===== src/rtl/vvc_bs_pkg.sv =====
// vvc_bs_pkg: shared types and width helpers for the bitstream fetch slice.
package vvc_bs_pkg;

    localparam int WORD_W_DEF = 9;

    typedef enum logic [1:0] {
        IDLE = 2'd0,
        REQ  = 2'd1,
        WAIT = 2'd2
    } fetch_state_e;

    function automatic int lvl_width(input int buf_w);
        return $clog2(buf_w + 1);
    endfunction

    function automatic int num_width(input int max_rd);
        return $clog2(max_rd + 1);
    endfunction

endpackage


===== src/rtl/bs_bit_buffer.sv =====
// bs_bit_buffer: MSB-first bit buffer with fill level.
// Consume shifts out the oldest bits, append lands after the survivors.
module bs_bit_buffer
    import vvc_bs_pkg::*;
#(
    parameter int  WORD_W = WORD_W_DEF,
    parameter int  BUF_W  = 32,
    parameter int  MAX_RD = 16,
    localparam int LW     = lvl_width(BUF_W),
    localparam int NW     = num_width(MAX_RD)
) (
    input  logic              clk,
    input  logic              rst,
    input  logic              cons_en,
    input  logic [NW-1:0]     cons_num,
    input  logic              app_en,
    input  logic [WORD_W-1:0] app_data,
    output logic [LW-1:0]     lvl,
    output logic [LW-1:0]     lvl_post,
    output logic [MAX_RD-1:0] peek
);

    logic [BUF_W-1:0] bits_q;
    logic [BUF_W-1:0] shifted;
    logic [BUF_W-1:0] placed;
    logic [BUF_W-1:0] bits_d;
    logic [LW-1:0]    num_ext;
    logic [LW-1:0]    taken;
    logic [LW-1:0]    lvl_d;

    assign num_ext  = LW'(cons_num);
    assign taken    = !cons_en      ? '0  :
                      (num_ext > lvl) ? lvl : num_ext;
    assign lvl_post = lvl - taken;

    // Bits below lvl are always zero, so a short read pads itself.
    assign peek = MAX_RD'(bits_q >> (BUF_W - int'(cons_num)));

    assign shifted = cons_en ? (bits_q << cons_num) : bits_q;
    assign placed  = {app_data, {(BUF_W-WORD_W){1'b0}}} >> lvl_post;
    assign bits_d  = app_en ? (shifted | placed) : shifted;
    assign lvl_d   = app_en ? (lvl_post + LW'(WORD_W)) : lvl_post;

    always_ff @(posedge clk) begin
        if (rst) begin
            bits_q <= '0;
            lvl    <= '0;
        end else begin
            bits_q <= bits_d;
            lvl    <= lvl_d;
        end
    end

endmodule


===== src/rtl/bitstream_fetch_ctrl.sv =====
// bitstream_fetch_ctrl: word fetch sequencer and variable-length bit reader.
// Usage counters are built when BITSTREAM_FETCH_STATS_EN is defined.
module bitstream_fetch_ctrl
    import vvc_bs_pkg::*;
#(
    parameter int  WORD_W = WORD_W_DEF,
    parameter int  BUF_W  = 32,
    parameter int  MAX_RD = 16,
    localparam int NW     = num_width(MAX_RD)
) (
    input  logic              clk,
    input  logic              rst,
    output logic              src_req,
    input  logic              src_ack,
    input  logic [WORD_W-1:0] src_data,
    input  logic              src_eof,
    input  logic              rd_req,
    input  logic [NW-1:0]     rd_num,
    output logic              rd_ready,
    output logic              rd_valid,
    output logic [MAX_RD-1:0] rd_data,
    output logic              rd_underflow,
`ifdef BITSTREAM_FETCH_STATS_EN
    output logic [31:0]       stat_bits,
    output logic [15:0]       stat_words,
`endif
    output logic              eos
);

    localparam int LW = lvl_width(BUF_W);
    localparam logic [LW-1:0] REFILL_AT = LW'(BUF_W - WORD_W);

    fetch_state_e      state_q;
    fetch_state_e      state_d;
    logic              eof_seen;
    logic              short_rd;
    logic              xfer;
    logic              ack_data;
    logic              ack_eof;
    logic [LW-1:0]     lvl;
    logic [LW-1:0]     lvl_post;
    logic [MAX_RD-1:0] peek;

    assign short_rd = LW'(rd_num) > lvl;
    assign rd_ready = !short_rd || eof_seen;
    assign xfer     = rd_req && rd_ready;
    assign ack_data = (state_q == WAIT) && src_ack && !src_eof;
    assign ack_eof  = (state_q == WAIT) && src_ack && src_eof;
    assign eos      = eof_seen && (lvl == '0);

    bs_bit_buffer #(
        .WORD_W (WORD_W),
        .BUF_W  (BUF_W),
        .MAX_RD (MAX_RD)
    ) u_buf (
        .clk      (clk),
        .rst      (rst),
        .cons_en  (xfer),
        .cons_num (rd_num),
        .app_en   (ack_data),
        .app_data (src_data),
        .lvl      (lvl),
        .lvl_post (lvl_post),
        .peek     (peek)
    );

    always_ff @(posedge clk) begin
        if (rst) state_q <= IDLE;
        else     state_q <= state_d;
    end

    // Refill decision looks at the level left after this cycle's read.
    always_comb begin
        state_d = state_q;
        unique case (state_q)
            IDLE: begin
                if (!eof_seen && lvl_post <= REFILL_AT)
                    state_d = REQ;
            end
            REQ:  state_d = WAIT;
            WAIT: begin
                if (src_ack) state_d = IDLE;
            end
            default: state_d = IDLE;
        endcase
    end

    always_comb begin
        src_req = (state_q == REQ);
    end

    always_ff @(posedge clk) begin
        if (rst) begin
            eof_seen     <= 1'b0;
            rd_valid     <= 1'b0;
            rd_data      <= '0;
            rd_underflow <= 1'b0;
        end else begin
            if (ack_eof) eof_seen <= 1'b1;
            rd_valid     <= xfer;
            rd_underflow <= xfer && eof_seen && short_rd;
            if (xfer) rd_data <= peek;
        end
    end

`ifdef BITSTREAM_FETCH_STATS_EN
    logic [LW-1:0] taken;
    logic [32:0]   bits_sum;

    assign taken    = lvl - lvl_post;
    assign bits_sum = {1'b0, stat_bits} + 33'(taken);

    always_ff @(posedge clk) begin
        if (rst) begin
            stat_bits  <= '0;
            stat_words <= '0;
        end else begin
            stat_bits <= bits_sum[32] ? '1 : bits_sum[31:0];
            if (ack_data) stat_words <= stat_words + 16'd1;
        end
    end
`endif

    // A request wider than the result field cannot be represented.
    assert property (@(posedge clk) disable iff (rst)
        rd_req |-> (rd_num <= NW'(MAX_RD)));

endmodule


===== config.mk =====
export PLATFORM = ihp-sg13g2
export DESIGN_NAME = bitstream_fetch_ctrl
export DESIGN_NICKNAME = d
export VERILOG_FILES = /design/src/rtl/vvc_bs_pkg.sv /design/src/rtl/bs_bit_buffer.sv /design/src/rtl/bitstream_fetch_ctrl.sv
export SDC_FILE = /design/constraint.sdc
export NUM_CORES = 1
export LEC_CHECK = 0
export CAP_MARGIN = 20
export CELL_PAD_IN_SITES_DETAIL_PLACEMENT = 0
export CELL_PAD_IN_SITES_GLOBAL_PLACEMENT = 1
export CORE_MARGIN = 20
export CORE_UTILIZATION = 30
export CTS_CLUSTER_DIAMETER = 60
export DETAILED_ROUTE_END_ITERATION = 8
export DONT_BUFFER_PORTS = 1
export PLACE_DENSITY = 0.49
export SKIP_CTS_REPAIR_TIMING = 1
export SYNTH_ARGS = -nofsm -noshare
export SYNTH_HDL_FRONTEND = slang
export SYNTH_HIERARCHICAL = 1
export SYNTH_SLANG_ARGS = --single-unit

===== constraint.sdc =====
create_clock -name clk -period 8.2 [get_ports clk]
set_clock_uncertainty 0.1 [all_clocks]
set_input_delay 1.64 -clock clk [delete_from_list [all_inputs] [get_ports clk]]
set_output_delay 1.64 -clock clk [all_outputs]
set_load 0.05 [all_outputs]

# Word-level counts from Yosys, hierarchy flattened
# Cells that the tools add are included.
dict set report word_totals {
  ff_bits 59
  output_inout_bits 21
  elab_cells 43
}
dict set report op_classes {
  addsub 3
  n_lt_le_gt_ge 2
  eq_ne 4
  shift 3
  mux 8
  bitwise_logic 1
  n_reduce_logical 15
}
# operator count
set ops {}
lappend ops {{2-to-1 mux 32 bit} 2}
lappend ops {{OR 32 bit} 1}
lappend ops {{left shift 32 x 5 -> 32 bit} 1}
lappend ops {{right shift 32 x 32 -> 16 bit} 1}
lappend ops {{right shift 32 x 6 -> 32 bit} 1}
lappend ops {{2-to-1 mux 6 bit} 3}
lappend ops {{logical AND 1 bit} 8}
lappend ops {{subtractor 6 x 5 -> 7 bit (first input constant)} 1}
lappend ops {{adder 6 x 4 -> 6 bit (second input constant)} 1}
lappend ops {{greater-than comparator 5 x 6 -> 1 bit} 1}
lappend ops {{less-or-equal comparator 6 x 5 -> 1 bit (second input constant)} 1}
lappend ops {{logical NOT 6 bit} 1}
lappend ops {{case mux 2 bit (3 select lines)} 1}
lappend ops {{subtractor 6 bit} 1}
lappend ops {{2-to-1 mux 2 bit} 2}
lappend ops {{!= test 2 bit (second input constant)} 2}
lappend ops {{logical NOT 1 bit} 3}
lappend ops {{== test 2 x 1 -> 1 bit (second input constant)} 1}
lappend ops {{== test 2 bit (second input constant)} 1}
lappend ops {{logical NOT 2 bit} 1}
lappend ops {{AND reduction 2 bit} 1}
lappend ops {{logical OR 1 bit} 1}

# Logic depth before layout (Yosys ltp)
# Gate-level depths: netlist of run 1.
dict set report depth {
  word_depth 10
  depth_mapped 20
  ltp_nobuf 15
}

# Hierarchy
# Netlist of run 1, hierarchy kept.
# mod instances cells_per_inst area_per_inst_um2 seq_area_each_um2
set by_module_without_submodules {}
lappend by_module_without_submodules {bs_bit_buffer 1 879 11480.2 1861.6}
lappend by_module_without_submodules {bitstream_fetch_ctrl 1 119 2139.1 1028.8}

# Worst setup path before layout of run 1
# Ideal clock, no wire load.
dict set report synth_path {
  path_type {input -> output}
  startpoint {input rd_num[3]}
  endpoint {output rd_ready}
  t_arrival_ps 2336
  slack_ps 4124
  stages 5
  cell_sequence {inv_4 a221oi_1 a221oi_1 nor3_2 inv_1}
}
dict set report synth_between {
  elab_chain_cells 3
}
# element line
set synth_rtl {}
lappend synth_rtl {{from (decl)} bitstream_fetch_ctrl.sv:18} ;# input logic [NW-1:0] rd_num,
lappend synth_rtl {{greater-than comparator 5 x 6 -> 1 bit} bitstream_fetch_ctrl.sv:44} ;# assign short_rd = LW'(rd_num) > lvl;
lappend synth_rtl {{logical NOT 1 bit} bitstream_fetch_ctrl.sv:45} ;# assign rd_ready = !short_rd || eof_seen;
lappend synth_rtl {{logical OR 1 bit} bitstream_fetch_ctrl.sv:45}
lappend synth_rtl {{to (decl)} bitstream_fetch_ctrl.sv:19} ;# output logic rd_ready,
# No other way between the ends.

# Worst setup path in the final report of run 1
dict set report layout_path {
  startpoint {input rd_num[1]}
  endpoint {register u_buf.bits_q[15]}
}
dict set report layout_between {
  elab_chain_cells 9
  word_cells_on_any_way 12
}
# element line
set layout_rtl {}
lappend layout_rtl {{greater-than comparator 5 x 6 -> 1 bit} {bs_bit_buffer.sv:33, bitstream_fetch_ctrl.sv:44}}
lappend layout_rtl {{logical NOT 1 bit} bitstream_fetch_ctrl.sv:45}
lappend layout_rtl {{logical OR 1 bit} bitstream_fetch_ctrl.sv:45}
lappend layout_rtl {{logical AND 1 bit} bitstream_fetch_ctrl.sv:46} ;# assign xfer = rd_req && rd_ready;
lappend layout_rtl {{2-to-1 mux 6 bit} bs_bit_buffer.sv:32} ;# assign taken = !cons_en ? '0 :
lappend layout_rtl {{subtractor 6 bit} bs_bit_buffer.sv:34} ;# assign lvl_post = lvl - taken;
lappend layout_rtl {{right shift 32 x 6 -> 32 bit} bs_bit_buffer.sv:40} ;# assign placed = {app_data, {(BUF_W-WORD_W){1'b0}}} >> lvl_post;
lappend layout_rtl {{OR 32 bit} bs_bit_buffer.sv:41} ;# assign bits_d = app_en ? (shifted | placed) : shifted;
lappend layout_rtl {{2-to-1 mux 32 bit (*)} bs_bit_buffer.sv:41}
lappend layout_rtl {{to (signal assigned)} bs_bit_buffer.sv:49} ;# bits_q <= bits_d;
lappend layout_rtl {{to (decl)} bs_bit_buffer.sv:23} ;# logic [BUF_W-1:0] bits_q;
# Mark *: on every way between the ends. The rest lies on a longest branch, timed or not.
# A chain may end at the register's enable or synchronous reset.

==> results of run 1 <==
## worst paths after layout
| check | startpoint | end | slack, ps | depth (start not counted) |
|---|---|---|---|---|
| min reg2reg | eof_seen$_SDFFE_PP0P_ | eof_seen$_SDFFE_PP0P_ | 230 | 2 |
| max | rd_num[1] | u_buf/bits_q[15]$_SDFF_PP0_ | 3860 | 17 |
| min | eof_seen$_SDFFE_PP0P_ | eof_seen$_SDFFE_PP0P_ | 230 | 2 |
| max reg2reg | u_buf/lvl[1]$_SDFF_PP0_ | u_buf/bits_q[15]$_SDFF_PP0_ | 4780 | 17 |
## state kept, by name, summed over array words and instances, names as in the netlist
register / cells
eof_seen: 1
u_buf/lvl: 6
rd_data: 16
rd_valid: 1
rd_underflow: 1
state_q: 2
u_buf/bits_q: 32
## final cells by class
cell class,count,share of cell area
Inverter,38,0.0168
Clock buffer,17,0.0529
Clock inverter,5,0.00192
Multi-Input combinational cell,796,0.663
Sequential cell,59,0.204
Tie cell,59,0.0302
Timing Repair Buffer,61,0.0312
## routing by layer
metal   vias up  global-route usage
Metal5        -                   0
Metal4        2             0.00101
Metal3      161               0.140
Metal2     3526               0.180
Metal1     3678                   -
## report_power, final
group	switching, mW	internal [mW]
logic	0.107	0.0821
clock network	0.125	0.293
registers	0.00997	0.402
## logic make-up (layout without fill, tap and decap cells)
kind of cell,after synthesis,count (layout)
compound gates,258,258
xor+xnor,5,5
buf+inv,141,121
flops,59,59
mux,120,120
other cells,2,59
simple gates,413,413
## critical path: stages
cell	delay, ps
inv_1	40
a221oi_1	100
a221oi_1	220
nor3_2	110
nor2b_2	200
buf_1	210
inv_1	110
a21oi_1	90
o21ai_1	130
a21oi_2	140
nor4_1	90
nor4_2	360
buf_1	270
buf_1	210
and3_1	220
a21oi_1	90
a221oi_1	150
## synth_stat cells, types with 12 or more instances
master      n
a21oi_1    71
a221oi_1   36
a22oi_1    37
and2_1     30
buf_1      61
buf_2      18
dfrbpq_1   59
inv_1      33
mux2_1     78
mux4_1     35
nand2_1    81
nand2b_1   21
nand3_1    24
nor2_1     69
nor2b_1    65
nor3_1     27
o21ai_1   102
or2_1      19
or3_1      12
## stage by stage
stage / util / area (sq um)
floorplan: - / 14000
global placement: 0.303 / 13400
detailed placement: 0.303 / 13400
CTS: 0.321 / 14200
global route: 0.321 / 14200
finish: 0.321 / 14200
==> impl_metrics.py, run 1 <==
metrics = {
    "run_status": {
        "status": "complete, but fails checks",
        "violations": "fanout limit",
    },
    "placed_design": {
        "place_inst": 1013,
        "dp_hpwl_mm": 30.4,
        "port_buffers": 0,
        "gp_congestion": 0.511,
        "place_ws_ps": 3550,
    },
    "cells_and_area": {
        "final_nets": 1051,
        "layout_common_cells": "o21ai_1, nand2_1, mux2_1, a21oi_1, nor2_1",
        "antenna_cells": 0,
        "n_fill_cell": 3024,
        "areaGrowthSynthToFinish_pct": 4.02,
        "stdcell_count": 1035,
        "final_common_cell": "o21ai_1",
        "drive_above_1_share": 0.0502,
        "multiInputGateArea_sq_mm": 0.00939,
        "seqCellArea_sq_mm": 0.00289,
    },
    "routing": {
        "routed-via-count": 7367,
        "wl_metal4_mm": 1.14,
        "first_pass_iters": 6,
        "highest_layer": "Metal5",
        "viasPerCell": 7.12,
        "route.detailed.drc": 0,
        "routedWlPerCell_um": 37.4,
        "wl_metal3_mm": 19.2,
        "ant_nets": 0,
        "wl_metal2_mm": 18.4,
        "wirelength_mm": 38.7,
        "drtIter0Drc": 502,
    },
    "timing": {
        "rsz0062_at_grt": "no",
        "fin_crit_sh": 0.529,
        "layout_setup_ws_ps": 3860,
        "fanout_violations": 1,
        "min_period_ps": 4340,
        "hold_viol": 0,
        "setup_violations": 0,
        "final_max_slew_viol_count": 0,
        "tightest_slew_ps": 704,
        "fmax_mhz": 230,
        "slew_headroom": 0.719,
        "whs_ps": 226,
        "fin_setup_tns_ps": 0,
    },
    "synthesis": {
        "yosys.area.top_type": "dfrbpq_1",
        "synthCells": 998,
        "syn_area_sq_mm": 0.0136,
        "synthTopCellsByArea": "dfrbpq_1, mux2_1, mux4_1, o21ai_1, a21oi_1",
        "synth_comb_area_leader": "simple AND/OR/NAND/NOR gates",
        "synth_simple_gate_area_frac": 0.278,
        "netlist.area_leader.share": 0.212,
        "synth_flop_cell": "dfrbpq_1",
        "ys_types": 43,
        "synth-xor-area-share": 0.00533,
        "synthMuxAreaShare": 0.212,
        "yosys_warnings": 4,
        "synth-seq-cells": 59,
        "synth-compound-area-share": 0.195,
        "ys_seq_area_frac": 0.212,
        "synth.avg_cell_area_sq_um": 13.6,
    },
    "worst_setup_path": {
        "cp-end-kind": "register",
        "crit_path_start_kind": "primary input",
        "crit_fanout": 48,
        "path_class": "primary input to register",
        "required_ps": 8250,
        "cp_data_arrival_time_ps": 4390,
    },
    "floorplan": {
        "ios": 40,
        "placementRows": 55,
        "die_y_um": 253,
        "chipWidth_um": 253,
        "initial_utilization": 0.308,
        "die_area_sq_mm": 0.0640,
        "core_region_area_sq_mm": 0.0442,
        "num_tap_cells": 0,
    },
    "global_routing": {
        "track_usage": 0.0795,
        "grt_overflow_total": 0,
        "antenna_found_initial": 0,
        "grt_pass1_wl_mm": 57.5,
        "grt_pass1_vias": 7641,
        "grt_max_degree": 67,
    },
    "clock_tree": {
        "h-tree-depth": 4,
        "clk_latency_ps": 300,
        "clk_pin_slew_ps": 30,
        "clock-sinks": 59,
        "cts-buffers-inserted": 17,
        "cts_tree": "done",
        "clockRootBuffer": "buf_8",
        "cts_buffer_depth": 2,
    },
    "pwr": {
        "p_per_area_mw_per_mm2": 72.1,
        "power_mw": 1.02,
        "ir_drop_uv": 1060,
        "power_leakage_nw": 1920,
    },
    "job": {
        "drv_cap": 0,
    },
    "worst_hold_path": {
        "hp-class": "register to register",
    },
}
No activity file was read; power rests on OpenSTA's default activity.
==> run 2: changes to the inputs <==
--- a/config.mk
+++ b/config.mk
@@ -13,7 +13,7 @@
 export CTS_CLUSTER_DIAMETER = 60
 export DETAILED_ROUTE_END_ITERATION = 8
 export DONT_BUFFER_PORTS = 1
-export PLACE_DENSITY = 0.49
+export PLACE_DENSITY = 0.51
 export SKIP_CTS_REPAIR_TIMING = 1
 export SYNTH_ARGS = -nofsm -noshare
 export SYNTH_HDL_FRONTEND = slang
==> constraint.sdc (replaced) <==
create_clock -name clk -period 3.9 [get_ports clk]
set_clock_uncertainty 0.1 [all_clocks]
set_input_delay 0.78 -clock clk [delete_from_list [all_inputs] [get_ports clk]]
set_output_delay 0.78 -clock clk [all_outputs]
set_load 0.05 [all_outputs]
==> run 2 against run 1 <==
The flow still finishes with violations (fanout limit). Register-to-register slack lost 3900 ps. Final area is 0.18% higher. Via count grew 0.72%. Highest routed layer unchanged.
==> impl_metrics.py, run 2 (same netlist as run 1, synthesis figures left out) <==
metrics = {
    "worst_setup_path": {
        "cp_data_arrival_time_ps": 3280,
        "path_class": "primary input to register",
        "crit_path_start_kind": "primary input",
        "cpMaxStageDelayCell": "xnor2_1",
        "max_stage_delay_ps": 420,
        "crit_chain": "inv_1 > a221oi_1 > a221oi_1 > nor3_2 > nor2b_2 > buf_1 > o21ai_1 > or4_1 > a21oi_2 > xnor2_1 > buf_1 > nor2_2 > a221oi_1 > o21ai_1",
        "crit_fanout": 48,
        "critPathMostFrequentCell": "a221oi_1",
        "cp-end-kind": "register",
        "required_ps": 3960,
    },
    "routing": {
        "routed-via-count": 7420,
        "first_pass_iters": 5,
        "drtIter0Drc": 478,
        "route.detailed.drc": 0,
        "ant_nets": 0,
        "wirelength_mm": 38.2,
        "viasPerCell": 7.15,
        "routedWlPerCell_um": 36.8,
    },
    "cells_and_area": {
        "top_register": "u_buf/bits_q",
        "antenna_cells": 0,
        "n_fill_cell": 3036,
        "final_common_cell": "o21ai_1",
        "seqCellArea_sq_mm": 0.00289,
        "stdcell_area_sq_mm": 0.0142,
        "final_nets": 1054,
        "multiInputGateArea_sq_mm": 0.00939,
        "largestRegisters": "u_buf/bits_q x32, rd_data x16, u_buf/lvl x6",
        "largest_reg_flops": 32,
        "layout_common_cells": "o21ai_1, nand2_1, mux2_1, a21oi_1, nor2_1",
        "drive_above_1_share": 0.0520,
        "areaGrowthSynthToFinish_pct": 4.21,
    },
    "clock_tree": {
        "cts_buffer_depth": 2,
        "clockRootBuffer": "buf_8",
        "clk_latency_ps": 310,
        "cts_tree": "done",
        "clock-sinks": 59,
        "clk_pin_slew_ps": 30,
        "h-tree-depth": 4,
        "cts-buffers-inserted": 17,
    },
    "placed_design": {
        "port_buffers": 0,
        "gp_congestion": 0.512,
        "placed_area_sq_mm": 0.0134,
        "dp_hpwl_mm": 30.2,
    },
    "pwr": {
        "power_mw": 2.14,
        "ir_drop_uv": 3830,
        "p_per_area_mw_per_mm2": 151,
        "power_leakage_nw": 1910,
    },
    "global_routing": {
        "grt_pass1_wl_mm": 56.8,
        "grt_max_degree": 67,
        "antenna_found_initial": 0,
        "track_usage": 0.0783,
        "grt_overflow_total": 0,
        "grt_pass1_vias": 7662,
    },
    "timing": {
        "final_max_slew_viol_count": 0,
        "fin_crit_sh": 0.825,
        "hold_viol": 0,
        "fmax_mhz": 311,
        "setup_violations": 0,
        "fin_setup_tns_ps": 0,
        "tightest_slew_ps": 697,
        "slew_headroom": 0.722,
        "rsz0062_at_grt": "no",
        "min_period_ps": 3220,
        "fanout_violations": 1,
    },
    "run_status": {
        "status": "complete, but fails checks",
        "violations": "fanout limit",
    },
    "job": {
        "drv_cap": 0,
    },
    "floorplan": {
        "die_y_um": 253,
        "ios": 40,
        "num_tap_cells": 0,
        "initial_utilization": 0.308,
        "placementRows": 55,
        "chipWidth_um": 253,
        "core_region_area_sq_mm": 0.0442,
        "die_area_sq_mm": 0.0640,
    },
    "worst_hold_path": {
        "hp-class": "register to register",
    },
}
[run 2: path summary, 6_finish.rpt]
kind	depth (start not counted)	startpoint	endpoint	slack, ps
worst min register to register	2	eof_seen$_SDFFE_PP0P_	eof_seen$_SDFFE_PP0P_	220
worst min-delay path	2	eof_seen$_SDFFE_PP0P_	eof_seen$_SDFFE_PP0P_	220
worst max-delay path	14	rd_num[1]	u_buf/bits_q[5]$_SDFF_PP0_	680
worst max register to register	14	u_buf/lvl[2]$_SDFF_PP0_	u_buf/bits_q[5]$_SDFF_PP0_	850
[run 2: where the power goes]
group / switching, mW / internal (mW) / total (mW)
Clock: 0.260 / 0.617 / 0.879
Sequential: 0.0207 / 0.844 / 0.865
Combinational: 0.224 / 0.174 / 0.398
[run 2: metal layers]
metal	up-vias	wire length [um]	track usage
Metal4	4	1030	0.00270
Metal1	3689	-	-
Metal3	149	19100	0.139
Metal2	3578	18000	0.175
Metal5	-	26	0
[run 2: stage by stage]
step | cells | hold WS (ps) | util | setup slack (ps)
after global placement | 1016 | 224 | 0.304 | 435
final | 1038 | 224 | 0.321 | 681
after global routing | 1038 | 241 | 0.321 | 384
after detailed placement | 1016 | 221 | 0.304 | 397
after floorplan | 1055 | 188 | - | 846
after CTS | 1038 | 227 | 0.321 | 711
[run 2: worst max-delay path: cells and delay by family]
| kind | cells | cell delay [ps] |
|---|---|---|
| AOI/OAI and AO/OA | 6 | 970 |
| xor gates and xnor gates | 1 | 420 |
| buffers and inverters | 3 | 480 |
| and+or+nand+nor | 4 | 620 |
[run 2: cell type report]
type                            count  share of cell area
Clock inverter                      5             0.00192
Inverter                           38              0.0167
Timing Repair Buffer               64              0.0330
Multi-Input combinational cell    796               0.662
Tie cell                           59              0.0302
Clock buffer                       17              0.0528
Sequential cell                    59               0.204
==> run 3: changes to the inputs <==
--- a/config.mk
+++ b/config.mk
@@ -13,7 +13,7 @@
 export CTS_CLUSTER_DIAMETER = 60
 export DETAILED_ROUTE_END_ITERATION = 8
 export DONT_BUFFER_PORTS = 1
-export PLACE_DENSITY = 0.51
+export PLACE_DENSITY = 0.49
 export SKIP_CTS_REPAIR_TIMING = 1
 export SYNTH_ARGS = -nofsm -noshare
 export SYNTH_HDL_FRONTEND = slang
==> constraint.sdc (replaced) <==
create_clock -name clk -period 3.32 [get_ports clk]
set_clock_uncertainty 0.1 [all_clocks]
set_input_delay 0.664 -clock clk [delete_from_list [all_inputs] [get_ports clk]]
set_output_delay 0.664 -clock clk [all_outputs]
set_load 0.05 [all_outputs]
==> run 3 against run 2 <==
The flow still finishes with violations (fanout limit). Combinational power grew 19%. Count of clock-buffer cells in the layout is the same. Wire length grew 1.7%. Sequential power grew 17%. Total power grew 18%. Global-route usage grew 0.16 points. Critical endpoint is now u_buf/bits_q[21]$_SDFF_PP0_. Via count grew 1.1%. Worst setup slack lost 170 ps. Core utilization grew 0.24 points. Register-to-register slack lost 290 ps. Sequential cell count is the same. Cell count grew 1.2%.
==> impl_metrics.py, run 3 (same netlist as run 1, synthesis figures left out) <==
metrics = {
    "floorplan": {
        "chipWidth_um": 253,
        "ios": 40,
        "initial_utilization": 0.308,
        "core_region_area_sq_mm": 0.0442,
        "die_y_um": 253,
        "placementRows": 55,
        "num_tap_cells": 0,
        "die_area_sq_mm": 0.0640,
    },
    "pwr": {
        "p_per_area_mw_per_mm2": 176,
        "power_leakage_nw": 1910,
        "power_mw": 2.52,
        "ir_drop_uv": 3100,
    },
    "placed_design": {
        "gp_congestion": 0.508,
        "port_buffers": 0,
        "dp_hpwl_mm": 30.7,
        "place_ws_ps": 135,
    },
    "worst_setup_path": {
        "path_class": "primary input to register",
        "crit_chain": "inv_1 > a221oi_1 > a221oi_1 > nor3_2 > nor2b_2 > buf_2 > buf_1 > nor2_1 > or3_1 > xnor2_1 > buf_2 > inv_4 > buf_1 > nor2_2 > a221oi_1 > o21ai_1",
        "cpMaxStageDelayCell": "a221oi_1",
        "critPathTopFamily": "buffers and inverters",
        "crit_fanout": 48,
        "cp-end-kind": "register",
        "critical_path_buf_inv_count": 6,
        "max_stage_delay_ps": 290,
        "crit_cells": 16,
        "critPathMostFrequentCell": "a221oi_1",
        "required_ps": 3380,
        "r2r_cells": 16,
        "cp_data_arrival_time_ps": 2870,
        "crit_path_start_kind": "primary input",
    },
    "cells_and_area": {
        "areaGrowthSynthToFinish_pct": 5.00,
        "largest_reg_flops": 32,
        "final_common_cell": "o21ai_1",
        "drive_above_1_share": 0.0543,
        "largestRegisters": "u_buf/bits_q x32, rd_data x16, u_buf/lvl x6",
        "layout_common_cells": "o21ai_1, nand2_1, mux2_1, a21oi_1, buf_1",
        "antenna_cells": 0,
        "top_register": "u_buf/bits_q",
        "final_nets": 1066,
    },
    "clock_tree": {
        "cts_buffer_depth": 2,
        "cts-buffers-inserted": 17,
        "clock-sinks": 59,
        "clk_latency_ps": 300,
        "cts_tree": "done",
        "clk_pin_slew_ps": 30,
        "h-tree-depth": 4,
        "clockRootBuffer": "buf_8",
    },
    "routing": {
        "viasPerCell": 7.14,
        "first_pass_iters": 5,
        "ant_nets": 0,
        "routed-via-count": 7498,
        "routedWlPerCell_um": 37.0,
        "wirelength_mm": 38.8,
        "route.detailed.drc": 0,
        "drtIter0Drc": 548,
    },
    "timing": {
        "fin_setup_tns_ps": 0,
        "hold_viol": 0,
        "slew_headroom": 0.718,
        "fin_crit_sh": 0.847,
        "final_max_slew_viol_count": 0,
        "layout_setup_ws_ps": 510,
        "rsz0062_at_grt": "no",
        "setup_violations": 0,
        "min_period_ps": 2810,
        "fmax_mhz": 356,
        "fanout_violations": 1,
        "tightest_slew_ps": 707,
    },
    "worst_hold_path": {
        "min_path_cells": 2,
        "hp-class": "register to register",
    },
    "run_status": {
        "status": "complete, but fails checks",
        "violations": "fanout limit",
    },
    "global_routing": {
        "use_metal3": 0.144,
        "grtUsagemetal2": 0.176,
        "grt_pass1_vias": 7727,
        "grt_max_degree": 67,
        "antenna_found_initial": 0,
        "metal4_usage": 0.00243,
        "grt.busiest_layer": "Metal2",
        "grt_overflow_total": 0,
        "track_usage": 0.0799,
        "grt_pass1_wl_mm": 57.8,
    },
    "job": {
        "drv_cap": 0,
    },
}
==> run 3: cell count changes in the layout (fill, tap and decap cells not counted) <==
cell	previous run	this run
buf_8	1	2
buf_2	2	4
buf_1	62	71
==> run 3: worst paths after layout <==
kind / from / end / slack [ps]
setup reg to reg: u_buf/lvl[2]$_SDFF_PP0_ / u_buf/bits_q[21]$_SDFF_PP0_ / 560
hold / removal: eof_seen$_SDFFE_PP0P_ / eof_seen$_SDFFE_PP0P_ / 230
hold reg to reg: eof_seen$_SDFFE_PP0P_ / eof_seen$_SDFFE_PP0P_ / 230
setup / recovery: rd_num[1] / u_buf/bits_q[21]$_SDFF_PP0_ / 510
==> run 3: cell type report <==
type | instances | area (sq um)
sequential | 59 | 2890
clock buffer | 17 | 749
clock inverter | 5 | 27.2
tie | 59 | 428
inverter | 38 | 238
multi-input combinational | 796 | 9390
fill | 3040 | 29900
timing repair buffer | 76 | 575
==> run 3: report_power, final <==
| group | internal, mW | total [mW] | switching, mW |
|---|---|---|---|
| registers | 0.992 | 1.01 | 0.0227 |
| clock network | 0.725 | 1.03 | 0.307 |
| logic | 0.208 | 0.473 | 0.266 |
==> run 3: tightest hold or removal path: cells and delay by family, from the launching register on <==
kind            cells  cell delay, ps
buf+inv             1              40
compound gates      1              50
flops               1             210
==> run 3: metrics by stage <==
stage | cell area [sq um] | std cells | util | hold WS [ps]
floorplan | 14000 | 1055 | - | 188
global placement | 13500 | 1028 | 0.306 | 230
detailed placement | 13500 | 1028 | 0.306 | 231
CTS | 14300 | 1050 | 0.323 | 240
global route | 14300 | 1050 | 0.323 | 250
finish | 14300 | 1050 | 0.323 | 231
==> run 3: layer usage <==
| layer | wire length, um | up-vias |
|---|---|---|
| Metal5 | 33 | - |
| Metal4 | 1250 | 8 |
| Metal3 | 19700 | 184 |
| Metal2 | 17900 | 3599 |
| Metal1 | - | 3707 |
